$ cat src/rtl/sys_issue_arbiter.sv
// Issue arbiter for the system unit: picks the oldest valid entry among
// the GPR, SPR and CR reservation stations (age measured from the oldest
// in-flight ID, wrap-aware) and holds it in a single output register with
// a valid/ready handshake. Also counts backpressure cycles, saturating.
module sys_issue_arbiter #(
  parameter int RS_ID_WIDTH = 5,
  parameter int DATA_WIDTH  = 32,
  parameter int CTRL_WIDTH  = 40
) (
  input  logic                   clk,
  input  logic                   rst,
  input  logic [2:0]             req_valid,
  output logic [2:0]             req_ready,
  input  logic [RS_ID_WIDTH-1:0] req_rs_id   [3],
  input  logic [DATA_WIDTH-1:0]  req_op      [3],
  input  logic [CTRL_WIDTH-1:0]  req_control [3],
  input  logic [RS_ID_WIDTH-1:0] head_rs_id,
  input  logic                   flush,
  output logic                   out_valid,
  input  logic                   out_ready,
  output logic [RS_ID_WIDTH-1:0] out_rs_id,
  output logic [DATA_WIDTH-1:0]  out_op,
  output logic [CTRL_WIDTH-1:0]  out_control,
  output logic [1:0]             out_src,
  output logic [15:0]            stall_count
);

  typedef enum logic {
    ST_EMPTY = 1'b0,
    ST_FULL  = 1'b1
  } state_e;

  state_e                 state_q, state_d;
  logic [RS_ID_WIDTH-1:0] rs_id_q;
  logic [DATA_WIDTH-1:0]  op_q;
  logic [CTRL_WIDTH-1:0]  ctrl_q;
  logic [1:0]             src_q;
  logic [15:0]            stall_q;

  logic [RS_ID_WIDTH-1:0] age_s [3];
  logic [RS_ID_WIDTH-1:0] best_age_s;
  logic                   found_s;
  logic [1:0]             sel_idx_s;
  logic [RS_ID_WIDTH-1:0] sel_id_s;
  logic [DATA_WIDTH-1:0]  sel_op_s;
  logic [CTRL_WIDTH-1:0]  sel_ctrl_s;
  logic                   load_s;
  logic                   full_s;

  assign full_s = (state_q == ST_FULL);

  // Age of each offered entry relative to the head; the modular subtraction
  // makes IDs that wrapped past zero still compare as younger than the head.
  always_comb begin
    for (int i = 0; i < 3; i++) begin
      age_s[i] = req_rs_id[i] - head_rs_id;
    end
  end

  // Oldest-first selection; strict less-than keeps the lowest index on ties.
  always_comb begin
    found_s    = 1'b0;
    best_age_s = '0;
    sel_idx_s  = 2'd0;
    for (int i = 0; i < 3; i++) begin
      if (req_valid[i] && (!found_s || (age_s[i] < best_age_s))) begin
        found_s    = 1'b1;
        best_age_s = age_s[i];
        sel_idx_s  = 2'(i);
      end else begin
        found_s    = found_s;
      end
    end
  end

  // Payload multiplexer for the selected requester.
  always_comb begin
    case (sel_idx_s)
      2'd1: begin
        sel_id_s   = req_rs_id[1];
        sel_op_s   = req_op[1];
        sel_ctrl_s = req_control[1];
      end
      2'd2: begin
        sel_id_s   = req_rs_id[2];
        sel_op_s   = req_op[2];
        sel_ctrl_s = req_control[2];
      end
      default: begin
        sel_id_s   = req_rs_id[0];
        sel_op_s   = req_op[0];
        sel_ctrl_s = req_control[0];
      end
    endcase
  end

  // A new entry is taken when the register is free or draining, something is
  // offered, no flush is pending, and the block is out of reset.
  assign load_s = rst & ~flush & found_s & (~full_s | out_ready);

  // Grant goes only to the selected requester, and only on a load.
  assign req_ready = {load_s & (sel_idx_s == 2'd2),
                      load_s & (sel_idx_s == 2'd1),
                      load_s & (sel_idx_s == 2'd0)};

  // Next state: flush wins, then load, then drain, else hold.
  always_comb begin
    state_d = state_q;
    if (flush) begin
      state_d = ST_EMPTY;
    end else if (load_s) begin
      state_d = ST_FULL;
    end else begin
      case (state_q)
        ST_FULL:  state_d = out_ready ? ST_EMPTY : ST_FULL;
        ST_EMPTY: state_d = ST_EMPTY;
        default:  state_d = ST_EMPTY;
      endcase
    end
  end

  // Output register, state and stall counter; reset abandons any held entry.
  always_ff @(posedge clk or negedge rst) begin
    if (!rst) begin
      state_q <= ST_EMPTY;
      rs_id_q <= '0;
      op_q    <= '0;
      ctrl_q  <= '0;
      src_q   <= 2'd0;
      stall_q <= 16'd0;
    end else begin
      state_q <= state_d;
      if (load_s) begin
        rs_id_q <= sel_id_s;
        op_q    <= sel_op_s;
        ctrl_q  <= sel_ctrl_s;
        src_q   <= sel_idx_s;
      end else begin
        rs_id_q <= rs_id_q;
        op_q    <= op_q;
        ctrl_q  <= ctrl_q;
        src_q   <= src_q;
      end
      if (full_s && !out_ready && (stall_q != 16'hFFFF)) begin
        stall_q <= stall_q + 16'd1;
      end else begin
        stall_q <= stall_q;
      end
    end
  end

  assign out_valid   = full_s;
  assign out_rs_id   = rs_id_q;
  assign out_op      = op_q;
  assign out_control = ctrl_q;
  assign out_src     = src_q;
  assign stall_count = stall_q;

endmodule
$ cat config.mk
export PLATFORM = asap7
export DESIGN_NAME = sys_issue_arbiter
export DESIGN_NICKNAME = d
export VERILOG_FILES = /design/src/rtl/sys_issue_arbiter.sv
export SDC_FILE = /design/constraint.sdc
export NUM_CORES = 1
export LEC_CHECK = 0
export BUFFER_PORTS_ARGS = -buffer_cell BUFx2_ASAP7_75t_R
export CORE_MARGIN = 1
export CORE_UTILIZATION = 48
export CORNER = TC
export DETAILED_ROUTE_END_ITERATION = 6
export GPL_ROUTABILITY_DRIVEN = 0
export GPL_TIMING_DRIVEN = 0
export HOLD_SLACK_MARGIN = 6.0
export PLACE_DENSITY_LB_ADDON = 0.08
export REMOVE_ABC_BUFFERS = 1
export SETUP_SLACK_MARGIN = 5.0
export SLEW_MARGIN = 20
export SYNTH_ARGS = -nofsm -noshare
export SYNTH_HDL_FRONTEND = slang
export SYNTH_SLANG_ARGS = --single-unit
$ cat constraint.sdc
# times in ps, capacitances in fF
create_clock -name clk -period 610 [get_ports clk]
set_input_delay 61 -clock clk [delete_from_list [all_inputs] [get_ports clk]]
set_output_delay 61 -clock clk [all_outputs]
set_load 3 [all_outputs]
## Word level (Yosys, flattened, before mapping)

Cells that the tools add are included.

- Logic and storage cells: 48
- Input port bits: 243
- Bits in registers: 96
- Output and inout port bits: 99

- Reductions and logical operators: 10
- Bitwise logic cells: 9
- Multiplexer cells: 14
- Add/sub/neg operators: 4
- Order comparisons: 2
- Eq/ne operators: 3

Operator list:

| operator | count |
|---|---|
| 40-bit case mux with 2 select lines | 1 |
| 32-bit case mux with 2 select lines | 1 |
| 16-bit by 1-bit adder with 16-bit output (second input constant) | 1 |
| 16-bit != test (second input constant) | 1 |
| 5-bit subtractor | 3 |
| 5-bit less-than comparator | 2 |
| 5-bit two-way mux | 2 |
| 5-bit case mux with 2 select lines | 1 |
| 1-bit two-way mux | 7 |
| 1-bit bitwise AND | 6 |
| 1-bit logical AND | 4 |
| 1-bit zero test | 3 |
| 2-bit by 1-bit == test with 1-bit output (second input constant) | 1 |
| 2-bit == test (second input constant) | 1 |
| 2-bit zero test | 1 |
| 1-bit logical OR | 2 |
| 2-bit two-way mux | 1 |
| 1-bit NOT | 2 |
| 1-bit case mux with 2 select lines | 1 |
| 1-bit bitwise OR | 1 |

## Logic depth before layout (Yosys ltp)

Gate-level depths: netlist (run 1).

- Word-level depth: 14
- Gate-level depth with buffers: 19
- Gate-level depth less buffers: 17

## Worst setup path after synthesis (run 1)

OpenSTA, ideal clock, no wires.

- Kind: input-to-output
- From: in req_rs_id[5] in the netlist's numbering
- To: out req_ready[0]
- Slack: -35.9 ps
- Buffers on the path: 2
- Data arrival time: 584.9 ps
- Stages: 18
- Data required time: 549.0 ps
- Cell sequence: INVx1 AND2x2 INVx1 MAJx2 MAJx2 FAx1 XNOR2x1 XOR2x2 OA211x2 OR4x1 AND2x4 OR4x1 OA211x2 OA211x2 AO211x2 BUFx3 BUFx3 AND3x1

- Cells in the longest elaborated chain, start to end: 12
- Elaborated cells between the ends (all ways): 17
- Classes of those cells: add/sub: 1; order compare: 2; mux: 5; bitwise: 3; reduce/logical: 6

RTL lines:

| element | line | source |
|---|---|---|
| from (decl) | 14 | `input logic [RS_ID_WIDTH-1:0] req_rs_id [3],` |
| 5-bit subtractor (*) | 56 | `age_s[i] = req_rs_id[i] - head_rs_id;` |
| 5-bit less-than comparator | 66 | `if (req_valid[i] && (!found_s \|\| (age_s[i] < best_age_s))) begin` |
| 1-bit logical OR | 66 |  |
| 1-bit logical AND | 66 |  |
| 5-bit two-way mux or 1-bit two-way mux (tied branches) | 66 |  |
| 5-bit less-than comparator or 1-bit zero test (tied branches) | 66 |  |
| 1-bit logical OR | 66 |  |
| 1-bit logical AND | 66 |  |
| 1-bit two-way mux | 66 |  |
| 1-bit bitwise AND (2 in a row) | 99 | `assign load_s = rst & ~flush & found_s & (~full_s \| out_ready);` |
| 1-bit bitwise AND (*) | 104 | `load_s & (sel_idx_s == 2'd0)};` |
| to (decl) | 13 | `output logic [2:0] req_ready,` |

Mark *: on every way between the ends. The rest lies on a longest branch, timed or not.

## Final worst setup path (run 1)

- From: in req_rs_id[5] in the netlist's numbering
- To: reg op_q[6] (netlist: out_op[6])

- Cells in the longest elaborated chain, start to end: 11
- Elaborated cells between the ends (all ways): 18
- Classes of those cells: add/sub: 1; order compare: 2; eq/ne: 2; mux: 6; bitwise: 2; reduce/logical: 5

RTL lines:

| element | line | source |
|---|---|---|
| 5-bit subtractor (*) | 56 |  |
| 5-bit less-than comparator | 66 |  |
| 1-bit logical OR | 66 |  |
| 1-bit logical AND | 66 |  |
| 5-bit two-way mux or 1-bit two-way mux (tied branches) | 66 |  |
| 5-bit less-than comparator or 1-bit zero test (tied branches) | 66 |  |
| 1-bit logical OR | 66 |  |
| 1-bit logical AND | 66 |  |
| 2-bit two-way mux or 1-bit two-way mux (tied branches) | 66 |  |
| 2-bit == test (tied with other cells) | 78 | `case (sel_idx_s)` |
| 32-bit case mux with 2 select lines or 1-bit bitwise AND (tied branches) | 78, 99 |  |
| to (signal assigned) | 135 | `op_q <= sel_op_s;` |
| to (signal assigned) | 140 | `op_q <= op_q;` |
| to (decl) | 35 | `logic [DATA_WIDTH-1:0] op_q;` |

Marked as above.
A chain may end at the register's enable or synchronous reset.

==> results of run 1 <==
worst paths after layout:
check,startpoint,end,slack (ps),cells past startpoint
max,req_rs_id[5],out_op[6]$_DFFE_PN0P_,-14,21
min,flush,out_valid$_DFF_PN0_,14,3
max reg2reg,stall_count[10]$_DFFE_PN0P_,stall_count[13]$_DFFE_PN0P_,198,9
min reg2reg,stall_count[15]$_DFFE_PN0P_,stall_count[14]$_DFFE_PN0P_,66,1
max in group asynchronous,rst,out_control[0]$_DFFE_PN0P_,516,4
min in group asynchronous,rst,out_op[16]$_DFFE_PN0P_,22,3
routing by layer:
layer  GRT usage, %  up-vias  share of wire (%)
M2             27.2     5877                 32
M6                0       10                  0
M3             24.7      854                 45
M5             5.39       12                7.7
M4             6.05      230                 15
M7                0        -                  0
M1                -     4052                  -
cell families (layout without fill, tap and decap cells):
kind of cell | after synthesis | after routing | share of synthesized area [%]
buf+inv | 208 | 539 | 9.72
other cells | 1 | 96 | 0.0352
flops | 96 | 96 | 29.3
simple gates | 311 | 311 | 22.2
fa+ha+maj | 12 | 12 | 1.62
compound gates | 277 | 277 | 34.3
xor+xnor | 22 | 22 | 2.88
area by class of cell:
cell class	instances	area [sq um]	share of cell area (%)
Clock inverter	5	0.787	0.484
Inverter	124	5.51	3.39
Tie cell	96	4.20	2.58
Multi-Input combinational cell	622	75.8	46.6
Sequential cell	96	36.4	22.4
Tap cell	118	3.44	2.12
Timing Repair Buffer	399	35.1	21.6
Clock buffer	11	1.30	0.798
placed cells by master, fill, tap and decap left out, types with 11 or more instances in the layout:
cell,netlist,layout
OR3x1,16,16
XNOR2x2,17,17
TIEHIx1,1,96
OA211x2,79,79
BUFx6f,5,30
AO21x1,12,11
BUFx3,9,14
AO221x1,72,72
BUFx2,70,337
OA31x2,78,78
DFFASRHQNx1,96,96
INVx1,122,120
AND3x1,100,100
NAND2x1,85,84
AND2x2,86,85
flip-flops by register name, summed over array words and instances, names as in the netlist:
name / cells
out_valid: 1
stall_count: 16
out_control: 40
out_src: 2
out_op: 32
out_rs_id: 5
worst max-delay path, stage by stage:
cell and delay, ps:
BUFx12f 13, INVx4 6, AND2x4 18, INVx2 6
MAJx2 25, MAJx2 32, FAx1 28, XNOR2x1 31
XOR2x2 33, OA211x2 36, OR4x1 42, AND2x4 26
OR4x1 42, AO32x1 34, OA211x2 38, BUFx3 22
AO21x2 54, BUFx12f 40, BUFx12f 24, AO221x1 37
OA31x2 25
stage by stage:
step	std cells	utilization (%)
finish	1471	63.6
global route	1471	63.6
CTS	1468	63.3
detailed placement	1439	61.9
global placement	1397	58.7
floorplan	938	-
power breakdown:
group | internal (mW) | switching (mW) | total [mW] | leakage [nW]
Combinational | 0.263 | 0.259 | 0.522 | 103
Sequential | 0.241 | 0.0395 | 0.281 | 17.8
Clock | 0.0452 | 0.0757 | 0.121 | 2.36
Total | 0.549 | 0.375 | 0.924 | 123
what timing repair did:
action | in CTS | in global routing
pin swaps | 15 | 22
setup endpoints to repair | 77 | 50
endpoints found under the hold margin | 12 | 0
gates cloned | 0 | 0
hold buffers | 3 | 0
resized for setup | 14 | 5
setup buffers | 10 | 2
==> flow_summary.json, run 1 <==
{
  "share_of_async_settable_or_async_resettable_flops_after_synthesis_pct": 100,
  "cts.path.max_buffers": 2,
  "design.portCount": 342,
  "synth.largest_area_cell": "DFFASRHQNx1",
  "finalWorstPathRequiredPeriod_ps": 624,
  "maximum_fanout_along_the_worst_path": 28,
  "timing.critical_path.arrival_ps": 686,
  "rsz0062_at_grt": "yes",
  "detail_route.wirelength_um": 3570,
  "setup_viol_count_final": 30,
  "htree_num_levels": 3,
  "drc": 0,
  "clock_skew_ps": 6.33,
  "syn2layout_area_growth_pct": 30.9,
  "required_ps": 672,
  "finalCritPeriodShare_pct": 102,
  "drt_first_pass_iters": 5,
  "track_usage_pct": 12.8,
  "totalNegativeSetupSlack_ps": -265,
  "hold_class": "in2reg",
  "cellPowerDensity_nw_per_um2": 5680,
  "hold-worst-slack_ps": 13.6,
  "synth_sequential_area_ratio_pct": 29.3,
  "hold_viol_final": 0,
  "cell_area_after_synthesis_sq_um": 124,
  "synth.avg_cell_area_sq_um": 0.134,
  "cap_viol_max_count": 0,
  "global_route.overflow_total": 0,
  "place.port_buffers": 341,
  "m4_wirelength_um": 551,
  "setup.worst_path.end_class": "flop",
  "cts-buffers-inserted": 9,
  "dieArea_sq_um": 327,
  "nNetsFinal": 1597,
  "finalPower_mw": 0.924,
  "m3WireLength_um": 1610,
  "final_layout_size_suffix_gt1_share_pct": 52.3,
  "maxSlewViolCount": 0,
  "start_util_pct": 48.6,
  "core_area_sq_um": 255,
  "worstSetupStartpointType": "input pin",
  "fillCellCount": 1454,
  "clock.fmax_ghz": 1.60,
  "synth_cell_type_count": 37,
  "max_slew.worst_pin.slew_ps": 123,
  "m2_length_um": 1130,
  "vias_per_cell": 7.50,
  "synth_top_cells_by_area": "DFFASRHQNx1, OA31x2, AO221x1",
  "pre_cts_slack_ps": -107,
  "grt_pass1_wl_um": 5360,
  "post-route-cell-area_sq_um": 163,
  "timing.setup.critical_path_class": "in2reg",
  "grt_start_max_net_pins": 73,
  "route.antenna.remaining_nets": 0,
  "vdd.ir_drop.worst_uv": 2370,
  "ctsRootBufferMaster": "BUFx4",
  "post_synth_most_frequent_cells": "INVx1, AND3x1, DFFASRHQNx1",
  "tritoncts": "done",
  "violations_in_the_final_reports": "negative setup slack",
  "worstSkewPairLatency_ps": 70,
  "detailedRoute.firstIterationViolations": 258,
  "status": "complete, but fails checks",
  "cell_with_the_most_instances_after_synthesis": "INVx1",
  "synthCells": 927,
  "die_height_um": 18.1,
  "vias": 11035,
  "synth_top_flop_cell": "DFFASRHQNx1",
  "place.detailed.hpwl_um": 2700,
  "ys_ff_latch": 96,
  "placement_rows": 59,
  "routedWlPerCell_um": 2.43,
  "synth_largest_type_area_fraction_pct": 29.3,
  "slew_headroom_pct": 61.5,
  "chipWidth_um": 18.1,
  "postLayoutSetupSlackWorst_ps": -13.9,
  "diodes_inserted": 0,
  "cts.sinks": 96,
  "ys_warn_count": 1,
  "dpl-instance-area_sq_um": 158,
  "p_leak_nw": 123,
  "clkTransAtPathRegs_ps": 33,
  "grt_pass1_vias": 10241
}
Power figures use the tool's default switching activity.
==> inputs of run 2 (changes only) <==
--- a/config.mk
+++ b/config.mk
@@ -14,7 +14,6 @@
 export GPL_TIMING_DRIVEN = 0
 export HOLD_SLACK_MARGIN = 6.0
 export PLACE_DENSITY_LB_ADDON = 0.08
-export REMOVE_ABC_BUFFERS = 1
 export SETUP_SLACK_MARGIN = 5.0
 export SLEW_MARGIN = 20
 export SYNTH_ARGS = -nofsm -noshare
==> flow_summary.json, run 2 (synthesis gave the netlist of run 1 again) <==
{
  "layout.cells.most_common_list": "BUFx2, INVx1, AND3x1",
  "worstSetupStartpointType": "input pin",
  "violations_in_the_final_reports": "negative setup slack",
  "slew_headroom_pct": 68.8,
  "place.detailed.hpwl_um": 2840,
  "dieArea_sq_um": 327,
  "maxSlewViolCount": 0,
  "diodes_inserted": 0,
  "combPwrFrac_pct": 56.6,
  "setup_viol_count_final": 3,
  "hold_viol_final": 0,
  "cts.path.max_buffers": 2,
  "netSwitchingFraction_pct": 41.4,
  "start_util_pct": 48.6,
  "max_slew.worst_pin.slew_ps": 99.9,
  "cts-buffers-inserted": 9,
  "postLayoutSetupSlackWorst_ps": -32.3,
  "power_report.internal_total_mw": 0.529,
  "critPathBufInv": 5,
  "drt_first_pass_iters": 4,
  "vias": 11003,
  "global_route.overflow_total": 0,
  "place.port_buffers": 339,
  "finalCritPeriodShare_pct": 105,
  "cp_cell_sequence": "BUFx12f -> INVx8 -> AND2x4 -> INVx2 -> MAJx2 -> MAJx2 -> FAx1 -> XNOR2x1 -> XOR2x2 -> OA211x2 -> OR4x1 -> AND2x4 -> OR4x1 -> OA211x2 -> OA211x2 -> AO211x2 -> BUFx12f -> AND3x4 -> BUFx6f",
  "finalPower_mw": 0.902,
  "route.antenna.remaining_nets": 0,
  "cts.sinks": 96,
  "pre_cts_slack_ps": -106,
  "clock_skew_ps": 4.50,
  "cap_viol_max_count": 0,
  "placement_rows": 59,
  "ctsRootBufferMaster": "BUFx4",
  "maximum_fanout_along_the_worst_path": 5,
  "chipWidth_um": 18.1,
  "grt_start_max_net_pins": 36,
  "die_height_um": 18.1,
  "syn2layout_area_growth_pct": 29.8,
  "clock.fmax_ghz": 1.56,
  "design.portCount": 342,
  "layout.cells.non_filler": 1507,
  "total_switching_power_mw": 0.373,
  "detail_route.wirelength_um": 3600,
  "timing.setup.critical_path_class": "in2out",
  "final_layout_size_suffix_gt1_share_pct": 53.5,
  "largest_reg_flops": 40,
  "status": "complete, but fails checks",
  "critical_path.top_delay_family": "compound AO/OA/AOI/OAI gates",
  "finalWorstPathRequiredPeriod_ps": 642,
  "fillCellCount": 1499,
  "tritoncts": "done",
  "drc": 0,
  "clkTransAtPathRegs_ps": 33,
  "grt_pass1_vias": 10466,
  "required_ps": 549,
  "htree_num_levels": 3,
  "timing.critical_path.slowest_stage_cell": "OR4x1",
  "core_area_sq_um": 255,
  "cp_slowest_stage_delay_ps": 44,
  "hold-worst-slack_ps": 11.9,
  "final_common_cell": "BUFx2",
  "detailedRoute.firstIterationViolations": 310,
  "power.sequential.fraction_pct": 31.1,
  "rsz0062_at_grt": "yes",
  "grt_pass1_wl_um": 5380,
  "critical-path-top-cell-by-count": "OA211x2",
  "clkPwrFrac_pct": 12.3,
  "timing.critical_path.arrival_ps": 581,
  "track_usage_pct": 13.0,
  "p_leak_nw": 117,
  "vias_per_cell": 7.30,
  "worstSkewPairLatency_ps": 68,
  "cellPowerDensity_nw_per_um2": 5600,
  "totalNegativeSetupSlack_ps": -82.6,
  "nNetsFinal": 1633,
  "dp_cells": 1481,
  "setup.worst_path.end_class": "output port",
  "hold_class": "in2async",
  "vdd.ir_drop.worst_uv": 2700,
  "routedWlPerCell_um": 2.39
}
-- run 2: changes by cell type in the layout (fill, tap and decap cells not counted), sizes merged --
| cell | before | now |
|---|---|---|
| INV | 128 | 129 |
| CKINVDC | 1 | 2 |
| BUF | 410 | 444 |
-- run 2: per-layer routing --
| metal | routed length [um] | vias up | track usage (%) |
|---|---|---|---|
| M7 | 0 | - | 0 |
| M2 | 1220 | 5793 | 28.6 |
| M1 | - | 4125 | - |
| M6 | 0 | 8 | 0 |
| M4 | 498 | 229 | 5.13 |
| M5 | 281 | 8 | 5.69 |
| M3 | 1600 | 840 | 24.7 |
-- run 2: stage by stage --
| step | cell area (sq um) | utilization, % |
|---|---|---|
| 6_report | 161 | 63.1 |
| 4_1_cts | 161 | 63.1 |
| 3_5_place_dp | 158 | 61.8 |
| 5_1_grt | 161 | 63.1 |
| 2_1_floorplan | 129 | - |
| 3_3_place_gp | 157 | 61.5 |
-- run 2: what timing repair did --
item,CTS,global route
hold endpoints to repair,20,0
hold buffers,1,0
pin swaps,13,10
setup buffers,8,3
endpoints found under the setup margin,73,55
gates resized for setup,15,2
-- run 2: cell type report --
class / count / area, sq um / share of cell area [%]
Buffer: 82 / 6.63 / 4.12
Clock buffer: 9 / 0.919 / 0.570
Clock inverter: 7 / 1.17 / 0.724
Inverter: 124 / 5.57 / 3.46
Multi-Input combinational cell: 622 / 75.9 / 47.1
Sequential cell: 96 / 36.4 / 22.6
Tap cell: 118 / 3.44 / 2.13
Tie cell: 96 / 4.20 / 2.61
Timing Repair Buffer: 353 / 27.0 / 16.8
-- run 2: worst paths after layout --
check | to | cells past startpoint | start | slack [ps]
max | req_ready[0] | 19 | req_rs_id[5] | -32
min | out_control[35]$_DFFE_PN0P_ | 2 | rst | 12
max reg2reg | stall_count[13]$_DFFE_PN0P_ | 9 | stall_count[9]$_DFFE_PN0P_ | 205
min reg2reg | stall_count[14]$_DFFE_PN0P_ | 1 | stall_count[15]$_DFFE_PN0P_ | 66
max in group asynchronous | out_op[26]$_DFFE_PN0P_ | 4 | rst | 486
min in group clk | out_valid$_DFF_PN0_ | 3 | flush | 16
-- run 2: power by group through the flow --
stage | logic, mW | registers (mW) | clock network (mW)
final | 0.511 | 0.280 | 0.111
after global routing | 0.533 | 0.284 | 0.117
after CTS | 0.510 | 0.280 | 0.112
after detailed placement | 0.501 | 0.286 | 0
after global placement | 0.498 | 0.286 | 0
after floorplan | 0.369 | 0.281 | 0
